### config.mk
export PLATFORM = asap7
export DESIGN_NAME = traffic_phase_ctrl
export DESIGN_NICKNAME = d
export VERILOG_FILES = /design/src/rtl/traffic_phase_ctrl.sv
export SDC_FILE = /design/constraint.sdc
export NUM_CORES = 1
export LEC_CHECK = 0
export BUFFER_PORTS_ARGS = -buffer_cell BUFx2_ASAP7_75t_R
export CAP_MARGIN = 10
export CELL_PAD_IN_SITES_DETAIL_PLACEMENT = 1
export CELL_PAD_IN_SITES_GLOBAL_PLACEMENT = 1
export CORE_MARGIN = 0.75
export CORE_UTILIZATION = 45
export CORNER = WC
export DETAILED_ROUTE_END_ITERATION = 16
export PLACE_DENSITY_LB_ADDON = 0.08
export SYNTH_ARGS = -nofsm -noshare
export SYNTH_HDL_FRONTEND = slang
export SYNTH_SLANG_ARGS = --single-unit
### constraint.sdc
# times in ps, capacitances in fF
create_clock -name clk -period 510 [get_ports clk]
set_clock_uncertainty 10 [all_clocks]
set_input_delay 0 -clock clk [delete_from_list [all_inputs] [get_ports clk]]
set_output_delay 0 -clock clk [all_outputs]
set_load 0.5 [all_outputs]
### src/rtl/traffic_phase_ctrl.sv
// Two-way intersection phase sequencer with a pedestrian walk request and a
// flashing-yellow night mode. All phase timing is driven by a synchronised 1 Hz tick.
module traffic_phase_ctrl #(
  parameter int T_NS_G = 30,
  parameter int T_EW_G = 20,
  parameter int T_Y    = 3,
  parameter int T_AR   = 2,
  parameter int T_PED  = 5
) (
  input  logic       clk,
  input  logic       reset,
  input  logic       clk_1Hz,
  input  logic       enable,
  input  logic       ped_req,
  input  logic       night_mode,
  output logic [2:0] ns_light,
  output logic [2:0] ew_light,
  output logic       walk,
  output logic [5:0] count,
  output logic [2:0] phase
);

  typedef enum logic [2:0] {
    NS_G  = 3'd0,
    NS_Y  = 3'd1,
    AR1   = 3'd2,
    EW_G  = 3'd3,
    EW_Y  = 3'd4,
    AR2   = 3'd5,
    FLASH = 3'd6
  } state_e;

  localparam logic [5:0] D_NS_G = 6'(T_NS_G);
  localparam logic [5:0] D_EW_G = 6'(T_EW_G);
  localparam logic [5:0] D_Y    = 6'(T_Y);
  localparam logic [5:0] D_AR   = 6'(T_AR);
  localparam logic [5:0] D_PED  = 6'(T_PED);

  state_e     state_q, state_d, nxt_s;
  logic [5:0] count_q, count_d;
  logic       ped_q, ped_d, walk_q, walk_d, flash_q, flash_d;
  logic [2:0] ns_q, ns_d, ew_q, ew_d;
  logic       sync1_q, sync2_q, prev_q, tick_s;

  function automatic logic [5:0] dur(input state_e s);
    case (s)
      NS_G:    dur = D_NS_G;
      NS_Y:    dur = D_Y;
      AR1:     dur = D_AR;
      EW_G:    dur = D_EW_G;
      EW_Y:    dur = D_Y;
      AR2:     dur = D_AR;
      default: dur = 6'd0;
    endcase
  endfunction

  // Returns {ns_light, ew_light} for a state; FLASH shows yellow only in its lit half.
  function automatic logic [5:0] lights(input state_e s, input logic fl);
    case (s)
      NS_G:    lights = {3'b001, 3'b100};
      NS_Y:    lights = {3'b010, 3'b100};
      EW_G:    lights = {3'b100, 3'b001};
      EW_Y:    lights = {3'b100, 3'b010};
      FLASH:   lights = {1'b0, fl, 1'b0, 1'b0, fl, 1'b0};
      default: lights = {3'b100, 3'b100};
    endcase
  endfunction

  assign tick_s = sync2_q & ~prev_q;

  // clk_1Hz synchroniser and rising-edge detector
  always_ff @(posedge clk or negedge reset) begin
    if (!reset) begin
      sync1_q <= 1'b0;
      sync2_q <= 1'b0;
      prev_q  <= 1'b0;
    end else begin
      sync1_q <= clk_1Hz;
      sync2_q <= sync1_q;
      prev_q  <= sync2_q;
    end
  end

  // Successor state for the current phase
  always_comb begin
    nxt_s = AR2;
    case (state_q)
      NS_G:    nxt_s = NS_Y;
      NS_Y:    nxt_s = AR1;
      AR1:     nxt_s = EW_G;
      EW_G:    nxt_s = EW_Y;
      EW_Y:    nxt_s = AR2;
      AR2:     nxt_s = night_mode ? FLASH : NS_G;
      default: nxt_s = AR2;
    endcase
  end

  // Phase stepping; the pedestrian latch is the only state that moves without a tick
  always_comb begin
    state_d = state_q;
    count_d = count_q;
    walk_d  = walk_q;
    flash_d = flash_q;
    ped_d   = ped_q | ped_req;
    if (tick_s && enable) begin
      if (state_q == FLASH) begin
        if (night_mode) begin
          flash_d = ~flash_q;
        end else begin
          state_d = AR2;
          count_d = D_AR;
          flash_d = 1'b0;
        end
      end else if (state_q == NS_G && ped_q && count_q > D_PED) begin
        count_d = D_PED;
      end else if (count_q > 6'd1) begin
        count_d = count_q - 6'd1;
      end else begin
        state_d = nxt_s;
        count_d = dur(nxt_s);
        if (nxt_s == EW_G) begin
          walk_d = ped_q;
          ped_d  = ped_req;
        end else begin
          walk_d = 1'b0;
        end
      end
    end else begin
      state_d = state_q;
    end
    {ns_d, ew_d} = lights(state_d, flash_d);
  end

  // Phase state and registered light/count outputs
  always_ff @(posedge clk or negedge reset) begin
    if (!reset) begin
      state_q <= AR2;
      count_q <= D_AR;
      ped_q   <= 1'b0;
      walk_q  <= 1'b0;
      flash_q <= 1'b0;
      ns_q    <= 3'b100;
      ew_q    <= 3'b100;
    end else begin
      state_q <= state_d;
      count_q <= count_d;
      ped_q   <= ped_d;
      walk_q  <= walk_d;
      flash_q <= flash_d;
      ns_q    <= ns_d;
      ew_q    <= ew_d;
    end
  end

  assign ns_light = ns_q;
  assign ew_light = ew_q;
  assign walk     = walk_q;
  assign count    = count_q;
  assign phase    = state_q;

endmodule

### asap7_excerpts/config.mk
# From asap7/config.mk (excerpt)
# The design's config.mk overrides what is set with ?=.
export DONT_USE_CELLS          = *x1p*_ASAP7* *xp*_ASAP7*
export DONT_USE_CELLS          += SDF* ICG*
export IO_PLACER_H             ?= M4
export IO_PLACER_V             ?= M5
export PLACE_DENSITY ?= 0.60
export MIN_ROUTING_LAYER       ?= M2
export MIN_CLK_ROUTING_LAYER   ?= M4
export MAX_ROUTING_LAYER       ?= M7
### asap7_excerpts/tech.lef
# From asap7/lef/asap7_tech_1x_201209.lef (excerpt)
LAYER M1
  TYPE ROUTING ;
  DIRECTION VERTICAL ;
  PITCH 0.036 ;
  WIDTH 0.018 ;
END M1
LAYER M2
  TYPE ROUTING ;
  DIRECTION HORIZONTAL ;
  WIDTH 0.018 ;
  PITCH 0.045 0.036 ;
END M2
LAYER M3
  TYPE ROUTING ;
  DIRECTION VERTICAL ;
  PITCH 0.036 ;
  WIDTH 0.018 ;
END M3
LAYER M4
  TYPE ROUTING ;
  DIRECTION HORIZONTAL ;
  PITCH 0.048 ;
  WIDTH 0.024 ;
END M4
LAYER M5
  TYPE ROUTING ;
  DIRECTION VERTICAL ;
  PITCH 0.048 ;
  WIDTH 0.024 ;
END M5
LAYER M6
  TYPE ROUTING ;
  DIRECTION HORIZONTAL ;
  PITCH 0.064 ;
  WIDTH 0.032 ;
END M6
LAYER M7
  TYPE ROUTING ;
  DIRECTION VERTICAL ;
  PITCH 0.064 ;
  WIDTH 0.032 ;
  TYPE ROUTING ;
  DIRECTION VERTICAL ;
END M7
# From asap7/lef/asap7sc7p5t_28_R_1x_220121a.lef (excerpt)
SITE asap7sc7p5t
  CLASS CORE ;
  SIZE 0.054 BY 0.270 ;
END asap7sc7p5t
### asap7_excerpts/setRC.tcl
# From asap7/setRC.tcl (excerpt)
# kohm/um and fF/um, for estimates until the routed wires are extracted.
set_layer_rc -layer M2 -resistance 4.62311E-02 -capacitance 1.84542E-01
set_layer_rc -layer M3 -resistance 3.63251E-02 -capacitance 1.53955E-01
set_layer_rc -layer M4 -resistance 2.03083E-02 -capacitance 1.89434E-01
set_layer_rc -layer M5 -resistance 1.93005E-02 -capacitance 1.71593E-01
set_layer_rc -layer M6 -resistance 1.18619E-02 -capacitance 1.76146E-01
set_layer_rc -layer M7 -resistance 1.25311E-02 -capacitance 1.47030E-01
set_wire_rc -signal -resistance 3.23151E-02 -capacitance 1.73323E-01
set_wire_rc -clock -resistance 5.13971E-02 -capacitance 1.44549E-01
### asap7_excerpts/cells.lib
/* An excerpt, not the whole library; the values are those that the flow read. Cells: for some kinds
   of gate, the type with the most total area after synthesis. Some cells of the worst setup path
   after layout are included. Delay tables are given for some arcs of that path. Units and nominal
   conditions, the same in each file, are given once. Other cells, attributes and tables are
   omitted. */
/* asap7/lib/NLDM/asap7sc7p5t_AO_RVT_SS_nldm_211120.lib.gz */
library (asap7sc7p5t_AO_RVT_SS_nldm_211120) {
  delay_model : table_lookup;
  capacitive_load_unit (1,ff);
  leakage_power_unit : "1pW";
  time_unit : "1ps";
  voltage_unit : "1V";
  input_threshold_pct_fall : 50;
  input_threshold_pct_rise : 50;
  nom_temperature : 100;
  nom_voltage : 0.63;
  output_threshold_pct_fall : 50;
  output_threshold_pct_rise : 50;
  slew_lower_threshold_pct_fall : 10;
  slew_lower_threshold_pct_rise : 10;
  slew_upper_threshold_pct_fall : 90;
  slew_upper_threshold_pct_rise : 90;
  operating_conditions (PVT_0P63V_100C) {
    process : 1;
    temperature : 100;
    voltage : 0.63;
  }
  cell (AO21x1_ASAP7_75t_R) {
    area : 0.08748;
    leakage_power () {
      value : 1595.57;
    }
    pin (Y) {
      direction : output;
      function : "(A1 * A2) + (B)";
    }
    pin (A1) {
      direction : input;
      capacitance : 0.514506;
      rise_capacitance : 0.514506;
      fall_capacitance : 0.50706;
    }
    pin (A2) {
      direction : input;
      capacitance : 0.528252;
      rise_capacitance : 0.528014;
      fall_capacitance : 0.528252;
    }
    pin (B) {
      direction : input;
      capacitance : 0.529141;
      rise_capacitance : 0.525341;
      fall_capacitance : 0.529141;
    }
  }
}
/* asap7/lib/NLDM/asap7sc7p5t_INVBUF_RVT_SS_nldm_220122.lib.gz */
library (asap7sc7p5t_INVBUF_RVT_SS_nldm_211120) {
  lu_table_template (delay_template_7x7_x1) {
    variable_1 : input_net_transition;
    variable_2 : total_output_net_capacitance;
  }
  cell (INVx1_ASAP7_75t_R) {
    area : 0.04374;
    leakage_power () {
      value : 707.158;
    }
    pin (Y) {
      direction : output;
      function : "!A";
    }
    pin (A) {
      direction : input;
      capacitance : 0.578766;
      rise_capacitance : 0.578766;
      fall_capacitance : 0.578112;
    }
  }
  cell (INVx4_ASAP7_75t_R) {
    area : 0.08748;
    pin (Y) {
      direction : output;
      function : "!A";
      timing () {
        related_pin : "A";
        timing_sense : negative_unate;
        timing_type : combinational;
        cell_fall (delay_template_7x7_x1) {
          index_1 ("5, 10, 20, 40, 80, 160, 320");
          index_2 ("2.88, 5.76, 11.52, 23.04, 46.08, 92.16, 184.32");
          values ( \
            "7.70976, 11.2413, 18.2451, 32.2159, 60.1782, 116.112, 227.898", \
            "9.56496, 13.1347, 20.1504, 34.0861, 62.0793, 117.882, 229.699", \
            "12.7485, 16.8706, 24.0388, 38.1007, 66.0984, 121.776, 233.512", \
            "17.1784, 22.9865, 31.6428, 45.6489, 73.6816, 129.7, 241.129", \
            "23.169, 31.2518, 43.417, 60.9618, 89.1489, 144.35, 255.389", \
            "31.1597, 42.3885, 59.3723, 84.2743, 119.596, 175.844, 287.706", \
            "41.7039, 57.6585, 81.3109, 115.935, 165.69, 236.954, 350.07" \
          );
        }
      }
    }
    pin (A) {
      direction : input;
      capacitance : 2.17094;
      rise_capacitance : 2.17094;
      fall_capacitance : 2.16903;
    }
  }
}
/* asap7/lib/NLDM/asap7sc7p5t_SEQ_RVT_SS_nldm_220123.lib */
library (asap7sc7p5t_SEQ_RVT_SS_nldm_220123) {
  cell (DFFASRHQNx1_ASAP7_75t_R) {
    area : 0.37908;
    leakage_power () {
      value : 4004.39;
    }
    pin (QN) {
      direction : output;
      function : "IQN";
    }
    pin (CLK) {
      direction : input;
      capacitance : 0.433982;
      rise_capacitance : 0.433982;
      fall_capacitance : 0.433396;
    }
    pin (D) {
      direction : input;
      capacitance : 0.527811;
      rise_capacitance : 0.527811;
      fall_capacitance : 0.521693;
    }
    pin (RESETN) {
      direction : input;
      capacitance : 0.704025;
      rise_capacitance : 0.704025;
      fall_capacitance : 0.701066;
    }
    pin (SETN) {
      direction : input;
      capacitance : 1.02641;
      rise_capacitance : 1.02641;
      fall_capacitance : 1.0259;
    }
    ff (IQN,IQNN) {
      clear : "!SETN";
      clocked_on : "CLK";
      next_state : "!D";
      preset : "!RESETN";
    }
  }
}
/* asap7/lib/NLDM/asap7sc7p5t_SIMPLE_RVT_SS_nldm_211120.lib.gz */
library (asap7sc7p5t_SIMPLE_RVT_SS_nldm_211120) {
  lu_table_template (delay_template_7x7_x1) {
    variable_1 : input_net_transition;
    variable_2 : total_output_net_capacitance;
  }
  cell (AND2x2_ASAP7_75t_R) {
    area : 0.08748;
    leakage_power () {
      value : 2258.46;
    }
    pin (Y) {
      direction : output;
      function : "(A * B)";
    }
    pin (A) {
      direction : input;
      capacitance : 0.447496;
      rise_capacitance : 0.447496;
      fall_capacitance : 0.437154;
    }
    pin (B) {
      direction : input;
      capacitance : 0.490388;
      rise_capacitance : 0.489888;
      fall_capacitance : 0.490388;
    }
  }
  cell (AND5x1_ASAP7_75t_R) {
    area : 0.11664;
    pin (Y) {
      direction : output;
      function : "(A * B * C * D * E)";
      timing () {
        related_pin : "E";
        timing_sense : positive_unate;
        timing_type : combinational;
        cell_rise (delay_template_7x7_x1) {
          index_1 ("5, 10, 20, 40, 80, 160, 320");
          index_2 ("5.76, 11.52, 23.04, 46.08, 92.16, 184.32, 368.64");
          values ( \
            "91.6368, 129.437, 203.355, 350.643, 645.003, 1233.55, 2410.62", \
            "92.8957, 130.662, 204.585, 351.874, 646.231, 1234.78, 2411.87", \
            "94.8604, 132.645, 206.566, 353.867, 648.223, 1236.77, 2413.87", \
            "98.1136, 135.908, 209.819, 357.122, 651.484, 1240.07, 2417.12", \
            "103.575, 141.381, 215.307, 362.603, 656.965, 1245.71, 2422.61", \
            "111.814, 150.005, 224.008, 371.297, 665.722, 1254.22, 2431.3", \
            "123.798, 162.302, 236.694, 384.2, 678.532, 1267.09, 2444.22" \
          );
        }
      }
    }
    pin (A) {
      direction : input;
      capacitance : 0.481024;
      rise_capacitance : 0.479277;
      fall_capacitance : 0.481024;
    }
    pin (B) {
      direction : input;
      capacitance : 0.433086;
      rise_capacitance : 0.433086;
      fall_capacitance : 0.423627;
    }
    pin (C) {
      direction : input;
      capacitance : 0.431762;
      rise_capacitance : 0.431762;
      fall_capacitance : 0.420615;
    }
    pin (D) {
      direction : input;
      capacitance : 0.431474;
      rise_capacitance : 0.431474;
      fall_capacitance : 0.420947;
    }
    pin (E) {
      direction : input;
      capacitance : 0.469494;
      rise_capacitance : 0.469494;
      fall_capacitance : 0.456673;
    }
  }
}
Word-level counts from Yosys, hierarchy flattened
Index checks and enable logic that the tools add are counted.
Word-level totals
  register bits: 21
  word-level logic and storage cells: 67
Cells by class
  $add $sub $neg: 1
  magnitude comparators: 2
  equal/unequal tests: 15
  muxes and demuxes: 22
  bitwise logic cells: 7
  reductions and logical operators: 10
Operator list (number)
  $pmux W6 S5: 1
  $mux W6: 4
  $pmux W5 S4: 1
  $eq A3 B3 Y1 const B: 6
  $mux W3: 6
  $eq A3 B2 Y1 const B: 5
  $pmux W3 S5: 1
  $eq A3 B1 Y1 const B: 3
  $logic_not A3 Y1: 3
  $mux W1: 9
  $gt A6 B1 Y1 const B: 1
  $gt A6 B3 Y1 const B: 1
  $sub A6 B1 Y6 const B: 1
  $not A1 Y1: 5
  $reduce_and A4 Y1: 1
  $reduce_or A2 Y1: 2
  $logic_and A1 B1 Y1: 3
  $ne A2 B2 Y1 const B: 1
  $reduce_and A2 Y1: 1
  $and A1 B1 Y1: 1
  $or A1 B1 Y1: 1

Longest topological paths before layout
  depth after elaboration: 8
  gate-level depth with buffers: 8

Worst setup path before layout
OpenSTA, ideal clock, no wires.
  path type: flip-flop to flip-flop
  start: reg count_q[4], in the netlist count[4]
  end: reg ns_q[2], in the netlist ns_light[2]
  library setup time: 37.2 ps
  arrival: 385.3 ps
  setup slack: 77.6 ps
  stages on the path, launching flop included: 8
  path buffers: 1
  cells stage by stage: DFFASRHQNx1 > BUFx6f > AND5x2 > AND5x1 > OA22x2 > INVx4 > OA211x2 > AOI21x1
On the way
  word-level cells in the longest chain between the ends: 7
  elaborated cells between the ends (all ways): 13
Ends and longest elaborated chain
  start: declaration: line 40  | logic [5:0] count_q, count_d;
  start signal: assignment: line 146  | count_q <= count_d;
  $gt A6 B1 Y1 / $gt A6 B3 Y1 (equally long branches): line 116, 114
  $mux W3 / $logic_and A1 B1 Y1 (equally long branches): line 116, 114
  $mux W3 *: line 114  | end else if (state_q == NS_G && ped_q && count_q > D_PED) begin
  $mux W3 *: line 106  | if (state_q == FLASH) begin
  $mux W3 *: line 105  | if (tick_s && enable) begin
  named net state_d[2]: line 39  | state_e state_q, state_d, nxt_s;
  $eq A3 B3 Y1 (tied with other cells): line 59  | case (s)
  $pmux W6 S5 *: line 59
  named net ns_d[2]: line 42  | logic [2:0] ns_q, ns_d, ew_q, ew_d;
  end signal: assignment: line 150  | ns_q <= ns_d;
  end: declaration: line 42
Mark *: on every way through the listed nets, which the timed path passes. The rest lies on a longest branch.
A chain may end at the register's enable or synchronous reset.

Final worst setup path
Same ends and word-level chain as after synthesis.

The excerpt's cells in the synthesized netlist
Instances and area
  DFFASRHQNx1: number 21, total area 7.961 um2
  AO21x1: number 13, total area 1.137 um2
  INVx1: number 22, total area 0.962 um2
  AND2x2: number 9, total area 0.787 um2
  AND5x1: number 2, total area 0.233 um2
  INVx4: number 1, total area 0.087 um2
  other types (33): number 70, total area 7.888 um2
  all cells: number 138, total area 19.056 um2

Worst setup path after layout, arc by arc
Loads are pin plus wire capacitance. Wire resistance can move a delay away from a plain table lookup.
Start of the path
  path type: flip-flop to flip-flop
  clock arrival at the launching flip-flop: 70.1 ps
Arc by arc
  DFFASRHQNx1: timing arc CLK -> QN, transitions rise -> rise, wire delay to the input 0.0 ps, slew at the input 57.8 ps, load capacitance 6.03 fF, cell delay 138.4 ps
  AND5x2: timing arc E -> Y, transitions rise -> rise, wire delay to the input 0.4 ps, slew at the input 106.7 ps, load capacitance 4.48 fF, cell delay 85.6 ps
  AND5x1: timing arc E -> Y, transitions rise -> rise, wire delay to the input 0.4 ps, slew at the input 47.8 ps, load capacitance 0.52 fF, cell delay 64.8 ps
  OA22x2: timing arc B1 -> Y, transitions rise -> rise, wire delay to the input 0.0 ps, slew at the input 22.8 ps, load capacitance 4.68 fF, cell delay 48.8 ps
  INVx4: timing arc A -> Y, transitions rise -> fall, wire delay to the input 0.5 ps, slew at the input 44.4 ps, load capacitance 2.20 fF, cell delay 16.4 ps
  OA211x2: timing arc C -> Y, transitions fall -> fall, wire delay to the input 0.1 ps, slew at the input 16.2 ps, load capacitance 1.75 fF, cell delay 60.3 ps
  AOI21x1: timing arc B -> Y, transitions fall -> rise, wire delay to the input 0.1 ps, slew at the input 25.8 ps, load capacitance 0.60 fF, cell delay 20.1 ps
At the end point
  arrival: 506.0 ps
  required time: 542.6 ps
  setup slack: 36.5 ps

==> out/qor.csv <==
metric,value,unit
status,"finished, final reports clean",
coreArea,40.2,um2
synthFlopType,DFFASRHQNx1,
crit_path_top_delay_cell,DFFASRHQNx1,
critPathArrivalTime,506,ps
vias_per_cell,6.28,
synth_common_cells,"INVx1 (22), DFFASRHQNx1 (21), AO21x1 (13)",
grt_max_degree,22,
nets,198,
drive_above_1_share,0.377,
netlist.area_leader.share,0.418,
critPathCaptureType,register,
numCtsBuffers,3,
reg2reg_depth,6,
drt_iter0_drc,30,
syn_to_final_growth,23.6,%
die_y,8.01,um
yosysMostFrequentCell,INVx1,
grt_setup_unrepaired,false,
grt-ovfl-total,0,
power_density,9260,nW/um2
cp.required,543,ps
initial_core_util,0.474,
yosysWarnings,1,
syn_area,19.1,um2
min_period,473,ps
synthCells,138,
cts_htree_levels,1,
synth_area_leaders,"DFFASRHQNx1 (42%), AO21x1 (6.0%), INVx1 (5.0%)",
cts.sinks,21,
grt_pass1_wl,704,um
ir_drop,2790,uV
start_kind,register,
leakagePower,217,nW
num_vias,1489,
port_buffers,21,
die_area,64.1,um2
drcViolationCount,0,
drtAntennaViolNets,0,
avgSynthCellArea,0.138,um2
diodes,0,
path_max_fanout,7,
critPathKind,register to register,
clockBufferDepth,2,
worst_pin_slew,158,ps
fin_tns_setup,0,ps
yosysTopAreaCell,DFFASRHQNx1,
seqCellArea,7.96,um2
drt_wl_total,415,um
fp.dieW,8.01,um
final_hold_viol_count,0,
root_buffer,BUFx2,
cts.reportedPaths.clkPinSlew,58,ps
maxCapViolations,0,
wl_per_cell,1.75,um
hp-class,input port to register,
gp_congestion,0.498,
rows,23,
n_fill_cell,315,
clock.fmax,2110,MHz
layout_setup_ws,36.5,ps
cts_tree,built,
firstDrtPassIters,2,
setup_viol,0,
pre_cts_ws,44.6,ps
slew_violations,0,
hold_path_depth,5,
fin_crit_sh,0.928,
cts_setup_buffers,0,
clk_latency,70,ps
ys_ff_latch,21,
grt_pass1_vias,1463,
async_reset_ff_frac,1.00,
track_usage,0.0823,
crit_path_max_incr_delay,138,ps
maxSlewHeadroom,0.505,
ys_types,39,
ys_seq_area_frac,0.418,
multi_input_area,8.97,um2
dp.final_hpwl,317,um
worstPathCellList,"AND5x2, AND5x1, OA22x2, INVx4, OA211x2, AOI21x1",
io_pins,22,
==> final cells by class <==
class                      instances  area share
sequential                        21       0.338
tap                               46      0.0570
clock buffer                       4      0.0180
tie                               21      0.0390
inverter                          25      0.0495
multi-input combinational         82       0.381
timing repair buffer              38       0.118
==> path summary, 6_finish.rpt <==
kind,end,slack [ps],start
setup / recovery,ns_light[2],37,count[4]
hold / removal,sync1_q,15,clk_1Hz
setup reg to reg,ns_light[2],37,count[4]
hold reg to reg,sync2_q,62,sync1_q
max in group asynchronous,ns_light[2],377,reset
min in group asynchronous,count[0],22,reset
==> report_power, final <==
group          switching [mW]  leakage, nW  internal, mW
sequential             0.0134         48.8        0.0530
combinational          0.0645          161        0.0641
clock                  0.0118         7.07        0.0112
total                  0.0896          217         0.128
==> stage by stage <==
stage / std cells / hold slack, ps / instance area [um2] / util / total power, mW
finish: 237 / 15.5 / 23.5 / 0.585 / 0.218
global route: 237 / 9.75 / 23.5 / 0.585 / 0.229
CTS: 236 / 1.74 / 23.5 / 0.583 / 0.219
detailed placement: 219 / -3.12 / 22.1 / 0.549 / 0.194
global placement: 219 / -3.01 / 22.1 / 0.549 / 0.193
floorplan: 158 / -52.8 / 19.9 / - / 0.175
==> critical path: cells and delay by family (launching register included) <==
family	cells	cell delay [ps]
simple gates	2	150
flops	1	138
compound gates	3	129
buf+inv	1	16
==> layout by cell type (no fill, tap or decap), types with 3 or more instances in the layout <==
cell         instances
AO21x1              13
NAND2x1              5
AND4x1               3
OA21x2               3
OA211x2              5
AO32x1               3
OR3x1                4
INVx1               22
TIEHIx1             21
DFFASRHQNx1         21
AOI21x1              3
AND2x2               9
BUFx2               41
AND3x1               9
NOR2x1               4
==> sequential cells by signal, summed over array words and instances, names as in the netlist <==
register and cells:
ns_light 3, count 6, flash_q 1, phase 3
ped_q 1, prev_q 1, sync2_q 1, sync1_q 1
ew_light 3, walk 1
==> routing by layer <==
| metal | GRT usage | part of all wire | up-vias | wire [um] |
|---|---|---|---|---|
| M7 | 0 | 0 | - | 0 |
| M6 | 0 | 0 | 0 | 0 |
| M5 | 0.0205 | 0.024 | 0 | 10 |
| M4 | 0.0183 | 0.063 | 17 | 26 |
| M3 | 0.165 | 0.49 | 63 | 205 |
| M2 | 0.196 | 0.42 | 853 | 173 |
| M1 | - | - | 556 | - |
==> kinds of logic after synthesis <==
kind of cell | synth area share
buffers and inverters | 0.109
other | 0.00230
and+or+nand+nor | 0.224
xor gates and xnor gates | 0.0168
DFF | 0.418
AOI/OAI and AO/OA | 0.230
==> repair_timing <==
item                                   4_1_cts  5_1_grt
hold buffers                                13        1
endpoints found under the hold margin       26        1
gates resized for setup                      0        0
No activity file was read; power rests on OpenSTA's default activity.
